**src/rtl/spi_master_ctrl.sv**
```systemverilog
// SPI master sequencer: serialises one {op, data} RAM command per frame on ss_n/mosi
// and captures the 8-bit MISO reply for read-data commands.
module spi_master_ctrl #(
    parameter int TURN_CYC = 2,
    parameter int GAP_CYC  = 1
) (
    input  logic       clk,
    input  logic       rst,
    input  logic       req_valid,
    output logic       req_ready,
    input  logic [1:0] req_op,
    input  logic [7:0] req_data,
    output logic       rsp_valid,
    output logic [7:0] rsp_data,
    output logic       seq_err,
    output logic       busy,
    output logic       ss_n,
    output logic       mosi,
    input  logic       miso
);

    localparam logic [1:0] OP_RADDR = 2'b10;
    localparam logic [1:0] OP_RDATA = 2'b11;

    typedef enum logic [2:0] {
        S_IDLE,
        S_CMD,
        S_SHIFT,
        S_TURN,
        S_RECV,
        S_RESP,
        S_GAP
    } state_t;

    state_t      state_q, state_d;
    logic [3:0]  cnt_q, cnt_d;
    logic [9:0]  frame_q, frame_d;
    logic [7:0]  sh_q, sh_d;
    logic [7:0]  rsp_data_q, rsp_data_d;
    logic        rd_pend_q, rd_pend_d;
    logic        seq_err_q, seq_err_d;
    logic        ss_n_q, ss_n_d;
    logic        mosi_q, mosi_d;
    logic        handshake;

    assign handshake = req_valid && (state_q == S_IDLE);

    always_ff @(posedge clk or posedge rst) begin
        if (rst) begin
            state_q    <= S_IDLE;
            cnt_q      <= 4'd0;
            frame_q    <= 10'd0;
            sh_q       <= 8'd0;
            rsp_data_q <= 8'd0;
            rd_pend_q  <= 1'b0;
            seq_err_q  <= 1'b0;
            ss_n_q     <= 1'b1;
            mosi_q     <= 1'b0;
        end else begin
            state_q    <= state_d;
            cnt_q      <= cnt_d;
            frame_q    <= frame_d;
            sh_q       <= sh_d;
            rsp_data_q <= rsp_data_d;
            rd_pend_q  <= rd_pend_d;
            seq_err_q  <= seq_err_d;
            ss_n_q     <= ss_n_d;
            mosi_q     <= mosi_d;
        end
    end

    always_comb begin
        state_d    = state_q;
        cnt_d      = cnt_q;
        frame_d    = frame_q;
        sh_d       = sh_q;
        rsp_data_d = rsp_data_q;
        rd_pend_d  = rd_pend_q;
        unique case (state_q)
            S_IDLE: begin
                // A read-data without a preceding read-address is rejected in place.
                if (handshake && !(req_op == OP_RDATA && !rd_pend_q)) begin
                    state_d = S_CMD;
                    frame_d = {req_op, req_data};
                    cnt_d   = 4'd0;
                end
            end
            S_CMD: begin
                state_d = S_SHIFT;
                cnt_d   = 4'd9;
            end
            S_SHIFT: begin
                if (cnt_q == 4'd0) begin
                    if (frame_q[9:8] == OP_RDATA) begin
                        state_d = S_TURN;
                        cnt_d   = 4'(TURN_CYC - 1);
                    end else begin
                        state_d = S_GAP;
                        cnt_d   = 4'(GAP_CYC - 1);
                    end
                end else begin
                    cnt_d = cnt_q - 4'd1;
                end
            end
            S_TURN: begin
                if (cnt_q == 4'd0) begin
                    state_d = S_RECV;
                    cnt_d   = 4'd7;
                end else begin
                    cnt_d = cnt_q - 4'd1;
                end
            end
            S_RECV: begin
                sh_d = {sh_q[6:0], miso};
                if (cnt_q == 4'd0) begin
                    state_d    = S_RESP;
                    rsp_data_d = {sh_q[6:0], miso};
                end else begin
                    cnt_d = cnt_q - 4'd1;
                end
            end
            S_RESP: begin
                state_d = S_GAP;
                cnt_d   = 4'(GAP_CYC - 1);
            end
            S_GAP: begin
                if (cnt_q == 4'd0) begin
                    state_d = S_IDLE;
                    if (frame_q[9:8] == OP_RADDR) begin
                        rd_pend_d = 1'b1;
                    end else if (frame_q[9:8] == OP_RDATA) begin
                        rd_pend_d = 1'b0;
                    end
                end else begin
                    cnt_d = cnt_q - 4'd1;
                end
            end
            default: state_d = S_IDLE;
        endcase
    end

    // Pin drivers are registered from the next state so ss_n/mosi line up with the state they belong to.
    always_comb begin
        ss_n_d    = 1'b1;
        mosi_d    = 1'b0;
        seq_err_d = handshake && (req_op == OP_RDATA) && !rd_pend_q;
        unique case (state_d)
            S_CMD: begin
                ss_n_d = 1'b0;
                mosi_d = frame_d[9];
            end
            S_SHIFT: begin
                ss_n_d = 1'b0;
                mosi_d = frame_d[cnt_d];
            end
            S_TURN, S_RECV: ss_n_d = 1'b0;
            default: ss_n_d = 1'b1;
        endcase
    end

    assign req_ready = (state_q == S_IDLE);
    assign busy      = (state_q != S_IDLE);
    assign rsp_valid = (state_q == S_RESP);
    assign rsp_data  = rsp_data_q;
    assign seq_err   = seq_err_q;
    assign ss_n      = ss_n_q;
    assign mosi      = mosi_q;

endmodule
```
**config.mk**
```make
export PLATFORM = asap7
export DESIGN_NAME = spi_master_ctrl
export DESIGN_NICKNAME = d
export VERILOG_FILES = /design/src/rtl/spi_master_ctrl.sv
export SDC_FILE = /design/constraint.sdc
export NUM_CORES = 1
export LEC_CHECK = 0
export ABC_CLOCK_PERIOD_IN_PS = 480
export BUFFER_PORTS_ARGS = -buffer_cell BUFx4_ASAP7_75t_R
export CAP_MARGIN = 0
export CORE_MARGIN = 0.5
export CORE_UTILIZATION = 59
export CORNER = TC
export DETAILED_ROUTE_END_ITERATION = 16
export PLACE_DENSITY = 0.83
export SLEW_MARGIN = 20
export SYNTH_ARGS = -nofsm -noshare
export SYNTH_HDL_FRONTEND = slang
export SYNTH_SLANG_ARGS = --single-unit
```
**constraint.sdc**
```tcl
# times in ps, capacitances in fF
create_clock -name clk -period 480 [get_ports clk]
set_clock_uncertainty 15 [all_clocks]
set_input_delay 72 -clock clk [delete_from_list [all_inputs] [get_ports clk]]
set_output_delay 72 -clock clk [all_outputs]
set_load 0.5 [all_outputs]
```
==> flow_summary.json, run 1 <==
{
  "critPathLaunchType": "register",
  "drt_iter0_drc": 55,
  "final_core_util": 0.750,
  "grt_pass1_vias": 1824,
  "leakagePower_nw": 23.7,
  "relSlewSlack": 0.447,
  "syn_area_per_cell_sq_um": 0.149,
  "drive_above_1_share": 0.300,
  "grt_max_degree": 22,
  "place.detailed.hpwl_microns": 366,
  "start_util": 0.623,
  "dieArea_sq_um": 64.7,
  "numCtsBuffers": 5,
  "die_height_microns": 8.05,
  "maxSlewViolCount": 0,
  "cts_setup_buffers": 0,
  "clkLatencyLatePin_ps": 54,
  "whs_ps": 26.1,
  "antenna_cells": 0,
  "clock_tree.root_cell": "BUFx2",
  "synth_area_leaders": "DFFASRHQNx1 (47%), AOI21x1 (8.4%), AND3x1 (3.9%)",
  "hold_depth": 2,
  "clkSlewWorstSetupHoldPaths_ps": 34,
  "syn2layout_area_growth_pct": 20.4,
  "timing.fmax_mhz": 2540,
  "min_period_ps": 394,
  "fin_ws_ps": 86.5,
  "yosysTopAreaCellShare": 0.466,
  "ys.flop_type": "DFFASRHQNx1",
  "wire_per_inst_microns": 1.56,
  "peakVddDrop_v": 0.00292,
  "crit_required_ps": 502,
  "status": "finished clean",
  "path_class": "reg2reg",
  "drtPass1Iterations": 2,
  "syn-cell-area_sq_um": 29.3,
  "crit_top_cell": "AO21x1",
  "critPathMaxFanout": 15,
  "die_w_microns": 8.05,
  "ys_seq_area_frac": 0.466,
  "cts_buffer_depth": 2,
  "synth-seq-cells": 36,
  "min_period_over_period": 0.820,
  "drcViolationCount": 0,
  "yosys_warnings": 1,
  "grt_usage": 0.101,
  "tightest_slew_ps": 177,
  "syn_inst": 196,
  "crit_arrival_ps": 416,
  "total_power_mw": 0.525,
  "path_cells": "AND4x1, AND2x4, AO21x1, AO21x1, OA21x2, OA211x2, OA31x2",
  "cp_slowest_stage_delay_ps": 110,
  "ys_types": 33,
  "setup.worst_path.end": "mosi$_DFF_PP0_",
  "cts_tree": "done",
  "r2r_slack_ps": 86,
  "antenna_left": 0,
  "hold_violations": 0,
  "dp_cells": 302,
  "powerDensity_mw_per_mm2": 14900,
  "cts.sinks": 36,
  "slowest_stage": "DFFASRHQNx1",
  "nets": 273,
  "rsz0062_at_grt": "false",
  "cap_violations": 0,
  "timing.setup.tns_ps": 0,
  "via_per_inst": 6.56,
  "cts_max_level": 2,
  "io_buffers": 27,
  "grt_first_pass_wirelength_microns": 835,
  "r2r_cells": 7,
  "cts_hold_buf": 0,
  "core_area_sq_um": 47.0,
  "reg2reg_from": "state_q[1]$_DFF_PP0_",
  "setup_violations": 0,
  "r2r_end": "mosi$_DFF_PP0_",
  "place_area_sq_um": 34.3,
  "wirelength_microns": 485,
  "grt_overflow_total": 0,
  "ctsResizeCount": 0,
  "worstHoldPathType": "in2reg",
  "synth.largest_area_cell": "DFFASRHQNx1",
  "crit_start": "state_q[1]$_DFF_PP0_",
  "stdcell_area_sq_um": 35.3,
  "num_vias": 2035,
  "async_reset_ff_frac": 1.00,
  "rows": 25,
  "endpoint_kind": "register",
  "fillers": 247,
  "gp_congestion": 0.531,
  "io_pins": 28,
  "instances_no_fill": 310,
  "pre_cts_slack_ps": 97.3
}
kinds of logic after synthesis:
logic type	count (synthesis)	share of synthesized area
simple gates	67	0.224
other cells	1	0.00149
compound gates	58	0.236
buf+inv	34	0.0727
flops	36	0.466
report_power, final:
| group | internal [mW] | total, mW | switching [mW] |
|---|---|---|---|
| clock network | 0.0349 | 0.0643 | 0.0294 |
| registers | 0.147 | 0.193 | 0.0457 |
| logic | 0.140 | 0.268 | 0.128 |
worst min path at each step:
| stage | startpoint | end | slack [ps] |
|---|---|---|---|
| 2_1_floorplan | sh_q[6]$_DFFE_PP0P_ | sh_q[6]$_DFFE_PP0P_ | 40 |
| 4_1_cts | req_op[0] | seq_err$_DFF_PP0_ | 26 |
| 3_3_place_gp | sh_q[6]$_DFFE_PP0P_ | sh_q[6]$_DFFE_PP0P_ | 43 |
| 6_report | req_op[0] | seq_err$_DFF_PP0_ | 26 |
| 3_5_place_dp | sh_q[6]$_DFFE_PP0P_ | sh_q[6]$_DFFE_PP0P_ | 43 |
| 5_1_grt | miso | sh_q[0]$_DFFE_PP0P_ | 23 |
layout by cell type, fill, tap and decap left out, types with 3 or more instances in the layout:
cell	n
AO21x2	3
DFFASRHQNx1	36
OR3x1	8
AND4x1	5
AOI21x1	21
NAND2x1	11
OA21x2	5
AO21x1	9
BUFx4	27
AND2x2	10
BUFx2	5
OAI21x1	5
OR2x2	4
AND3x1	13
INVx1	23
AND2x4	3
NOR2x1	9
TIEHIx1	36
OA211x2	5
synth_stat cells, drive strengths merged (4+ instances only):
cell / n
DFFASRHQN: 36
OR3: 8
OA21: 5
AND3: 13
BUF: 8
NOR2: 9
AND4: 5
NAND2: 11
INV: 26
AND2: 13
OAI21: 5
OR2: 4
AOI21: 21
OA211: 5
AO21: 12
layer usage:
metal	global-route usage	routed length [microns]
M5	0.0331	14
M3	0.171	225
M4	0.0404	55
M2	0.257	190
M7	0	0
M6	0	0
final cells by class:
cell class / count / area [sq um] / share of cell area
Multi-Input combinational cell: 125 / 13.5 / 0.382
Tap cell: 50 / 1.46 / 0.0413
Sequential cell: 36 / 13.6 / 0.387
Tie cell: 36 / 1.57 / 0.0446
Inverter: 26 / 1.24 / 0.0351
Timing Repair Buffer: 29 / 2.93 / 0.0831
Clock buffer: 8 / 0.948 / 0.0269
state kept, by name, indices dropped and copies added (netlist names):
signal / flops
frame_q: 10
rd_pend_q: 1
rsp_data: 8
sh_q: 7
seq_err: 1
ss_n: 1
mosi: 1
cnt_q: 4
state_q: 3
critical path: cells and delay by family (launching register included):
| family | cells | cell delay [ps] |
|---|---|---|
| flops | 1 | 110 |
| compound gates | 5 | 118 |
| simple gates | 2 | 128 |
(Power assumes the default switching activity.)
==> run 2, diff against run 1 <==
ABC_CLOCK_PERIOD_IN_PS = 390   (was 480)
CORE_UTILIZATION = 58   (was 59)
PLACE_DENSITY = 0.82   (was 0.83)
clock period = 390 ps   (was 480 ps; I/O delays follow)
==> run 2 against run 1 <==
  * Via count fell by 3.0%
  * Combinational power rose by 29%
  * Sequential share of layout area fell by 0.52 points
  * Critical endpoint unchanged
==> flow_summary.json, run 2 (synthesis gave the netlist of run 1 again) <==
{
  "nets": 279,
  "cts_buffer_depth": 2,
  "antenna_cells": 0,
  "timing.fmax_mhz": 2730,
  "die_height_microns": 8.11,
  "cts.sinks": 36,
  "min_period_ps": 366,
  "drive_above_1_share": 0.316,
  "cts_tree": "done",
  "dieArea_sq_um": 65.7,
  "grt_pass1_vias": 1852,
  "grt_first_pass_wirelength_microns": 811,
  "p_int_mw": 0.392,
  "largest_reg_flops": 10,
  "dp_cells": 310,
  "wirelength_microns": 467,
  "rsz0062_at_grt": "false",
  "relSlewSlack": 0.575,
  "slowest_stage": "DFFASRHQNx1",
  "clkSlewWorstSetupHoldPaths_ps": 33,
  "grt_usage": 0.0970,
  "io_pins": 28,
  "die_w_microns": 8.11,
  "hold_violations": 0,
  "grt_overflow_total": 0,
  "timing.setup.tns_ps": 0,
  "gp_congestion": 0.515,
  "regMostFlops": "frame_q",
  "start_util": 0.594,
  "grt_max_degree": 23,
  "place.detailed.hpwl_microns": 359,
  "p_clk_frac": 0.105,
  "setup_violations": 0,
  "critPathLaunchType": "register",
  "drcViolationCount": 0,
  "leakagePower_nw": 24.4,
  "rows": 26,
  "endpoint_kind": "register",
  "clock_tree.root_cell": "BUFx2",
  "cp_num_buf_inv": 1,
  "maxSlewViolCount": 0,
  "io_buffers": 27,
  "crit_required_ps": 412,
  "tightest_slew_ps": 136,
  "wire_per_inst_microns": 1.47,
  "mostFrequentLayoutCells": "DFFASRHQNx1 (36), TIEHIx1 (36), BUFx4 (27)",
  "num_vias": 1973,
  "fillers": 256,
  "regArea_sq_um": 13.6,
  "clkLatencyLatePin_ps": 53,
  "drtPass1Iterations": 3,
  "crit_arrival_ps": 388,
  "min_period_over_period": 0.938,
  "cts_hold_buf": 0,
  "cp_slowest_stage_delay_ps": 98,
  "via_per_inst": 6.20,
  "p_seq_frac": 0.358,
  "total_power_mw": 0.642,
  "status": "finished clean",
  "multi_input_area_sq_um": 13.5,
  "powerDensity_mw_per_mm2": 17900,
  "switchingPower_mw": 0.250,
  "peakVddDrop_v": 0.00401,
  "cts_max_level": 2,
  "critPathMaxFanout": 8,
  "drt_iter0_drc": 51,
  "numCtsBuffers": 5,
  "ctsResizeCount": 0,
  "crit_family": "simple AND/OR/NAND/NOR gates",
  "antenna_left": 0,
  "path_cells": "AND2x2, OR2x2, OR4x1, AND2x4, INVx3, OR3x1, AND4x1, OA31x2",
  "cts_setup_buffers": 0,
  "syn2layout_area_growth_pct": 22.1,
  "path_class": "reg2reg",
  "instances_no_fill": 318,
  "comb_power_share": 0.537,
  "cap_violations": 0,
  "worstHoldPathType": "in2reg",
  "swShare": 0.390,
  "core_area_sq_um": 49.3
}
[run 2: worst paths after layout]
path | slack [ps] | cells past startpoint | endpoint | start
worst max-delay path | 24 | 8 | mosi$_DFF_PP0_ | state_q[2]$_DFF_PP0_
worst min-delay path | 12 | 3 | frame_q[2]$_DFF_PP0_ | req_data[2]
worst max register to register | 24 | 8 | mosi$_DFF_PP0_ | state_q[2]$_DFF_PP0_
worst min register to register | 40 | 1 | sh_q[6]$_DFFE_PP0P_ | sh_q[6]$_DFFE_PP0P_
max in group asynchronous | 237 | 3 | ss_n$_DFF_PP1_ | rst
min in group asynchronous | 24 | 2 | frame_q[3]$_DFF_PP0_ | rst
[run 2: metal layers]
metal | up-vias | wire length (microns) | global-route usage
M4 | 18 | 44 | 0.0307
M6 | 0 | 0 | 0
M1 | 767 | - | -
M2 | 1076 | 185 | 0.239
M5 | 0 | 12 | 0.0308
M7 | - | 0 | 0
M3 | 112 | 225 | 0.179
[run 2: cell type report]
class / count / area share
clock buffer: 7 / 0.0200
clock inverter: 1 / 0.00204
inverter: 26 / 0.0347
multi-input combinational: 125 / 0.377
sequential: 36 / 0.382
tap: 52 / 0.0424
tie: 36 / 0.0440
timing repair buffer: 35 / 0.0983
[run 2: through the flow]
stage / setup slack, ps / hold slack (ps) / cell area, sq um / utilization
2_1_floorplan: 70.1 / 40.1 / 30.8 / -
3_3_place_gp: 34.0 / 42.2 / 35.0 / 0.709
3_5_place_dp: 32.0 / 43.0 / 35.0 / 0.709
4_1_cts: 24.0 / 11.6 / 35.8 / 0.725
5_1_grt: 13.3 / 8.56 / 35.8 / 0.725
6_report: 24.0 / 12.5 / 35.8 / 0.725
[run 2: tightest hold or removal path: stages]
cell     delay [ps]
BUFx4            22
AOI21x1          12
INVx1             7
[run 2: power groups by stage]
stage          sequential (mW)  clock (mW)  combinational, mW
6_report                 0.230      0.0673              0.345
5_1_grt                  0.233      0.0711              0.362
4_1_cts                  0.230      0.0681              0.345
3_5_place_dp             0.234           0              0.344
3_3_place_gp             0.233           0              0.342
2_1_floorplan            0.222           0              0.295
==> run 3, diff against run 2 <==
REMOVE_ABC_BUFFERS = 1   (was unset)
==> run 3 against run 2 <==
  * Sequential share of layout area down 0.078 points
  * Count of clock-buffer cells in the layout up 1
  * Critical path depth unchanged
  * Clock power up 16%
  * Sequential power about the same
  * Cell area up 0.20%
  * Largest cell class unchanged
  * Largest power group unchanged
==> flow_summary.json, run 3 (synthesis gave the netlist of run 1 again) <==
{
  "status": "finished clean",
  "relSlewSlack": 0.599,
  "antenna_cells": 0,
  "maxSlewViolCount": 0,
  "numCtsBuffers": 5,
  "place_area_sq_um": 34.9,
  "path_class": "reg2reg",
  "via_per_inst": 6.30,
  "total_power_mw": 0.651,
  "whs_ps": 14.4,
  "core_area_sq_um": 49.3,
  "powerDensity_mw_per_mm2": 18200,
  "drt-m2-wl_microns": 182,
  "leakagePower_nw": 24.5,
  "ctsResizeCount": 0,
  "timing.setup.tns_ps": 0,
  "dr_wl_m3_microns": 233,
  "crit_required_ps": 411,
  "timing.fmax_mhz": 2780,
  "tightest_slew_ps": 128,
  "r2r_slack_ps": 30,
  "wl_m4_microns": 45,
  "worstHoldPathType": "in2reg",
  "die_height_microns": 8.11,
  "place.detailed.hpwl_microns": 360,
  "cts_setup_buffers": 0,
  "stdcell_area_sq_um": 35.8,
  "fin_ws_ps": 30.1,
  "syn2layout_area_growth_pct": 22.3,
  "cts.sinks": 36,
  "gp_congestion": 0.522,
  "min_period_over_period": 0.923,
  "largest_reg_flops": 10,
  "setup_violations": 0,
  "start_util": 0.594,
  "critPathMaxFanout": 7,
  "min_period_ps": 360,
  "cts_max_level": 2,
  "regArea_sq_um": 13.6,
  "endpoint_kind": "register",
  "grt_overflow_total": 0,
  "hold_violations": 0,
  "fillers": 252,
  "grt_first_pass_wirelength_microns": 793,
  "clock_tree.root_cell": "BUFx2",
  "cts_tree": "done",
  "io_buffers": 27,
  "drive_above_1_share": 0.313,
  "grt_pass1_vias": 1771,
  "drt_iter0_drc": 54,
  "clkSlewWorstSetupHoldPaths_ps": 34,
  "regMostFlops": "frame_q",
  "cts_hold_buf": 0,
  "mostFrequentLayoutCells": "DFFASRHQNx1 (36), TIEHIx1 (36), BUFx4 (27)",
  "cap_violations": 0,
  "rsz0062_at_grt": "false",
  "grt_usage": 0.0952,
  "crit_arrival_ps": 381,
  "grt_max_degree": 24,
  "num_vias": 1997,
  "wire_per_inst_microns": 1.49,
  "antenna_left": 0,
  "cts_buffer_depth": 2,
  "nets": 278,
  "die_w_microns": 8.11,
  "peakVddDrop_v": 0.00378,
  "multi_input_area_sq_um": 13.5,
  "clkLatencyLatePin_ps": 52,
  "drtPass1Iterations": 2,
  "wirelength_microns": 473,
  "dieArea_sq_um": 65.7,
  "pre_cts_slack_ps": 40.1,
  "rows": 26,
  "io_pins": 28,
  "drcViolationCount": 0,
  "critPathLaunchType": "register"
}
[run 3: cell count changes in the layout (fill, tap and decap cells not counted), sizes merged]
cell | previous run | this run
INV | 27 | 26
[run 3: where the power goes]
| part | switching, mW | internal (mW) |
|---|---|---|
| combinational | 0.166 | 0.178 |
| clock | 0.0355 | 0.0429 |
| sequential | 0.0474 | 0.181 |
[run 3: routing by layer]
metal,part of all wire,track usage,vias up
M3,0.49,0.169,126
M6,0,0,0
M5,0.023,0.0262,0
M4,0.095,0.0294,22
M2,0.38,0.248,1086
M1,-,-,763
M7,0,0,-
[run 3: path summary, 6_finish.rpt]
path                       depth (start not counted)            startpoint                    to
max in group asynchronous                          3                   rst        ss_n$_DFF_PP1_
hold reg to reg                                    1   sh_q[6]$_DFFE_PP0P_   sh_q[6]$_DFFE_PP0P_
hold / removal                                     3           req_data[2]  frame_q[2]$_DFF_PP0_
setup / recovery                                   8  state_q[2]$_DFF_PP0_        mosi$_DFF_PP0_
setup reg to reg                                   8  state_q[2]$_DFF_PP0_        mosi$_DFF_PP0_
min in group asynchronous                          2                   rst  frame_q[4]$_DFF_PP0_
[run 3: layout make-up]
cell class              count  area share
multi-input cells         125       0.376
inverters                  26      0.0346
well taps                  52      0.0423
flip-flops and latches     36       0.381
tie cells                  36      0.0440
clock buffers               8      0.0265
repair buffers             34      0.0956
[run 3: per-stage QoR]
step	utilization	std cells
2_1_floorplan	-	223
3_3_place_gp	0.708	309
3_5_place_dp	0.708	309
4_1_cts	0.727	317
5_1_grt	0.727	317
6_report	0.727	317
[run 3: worst max-delay path, cell delays in order (launching register included)]
cell and delay, ps:
DFFASRHQNx1 94, AND2x2 41, OR2x2 28, OR4x1 52, AND2x4 31, INVx3 9, OR3x1 15, AND4x1 32
OA31x2 27
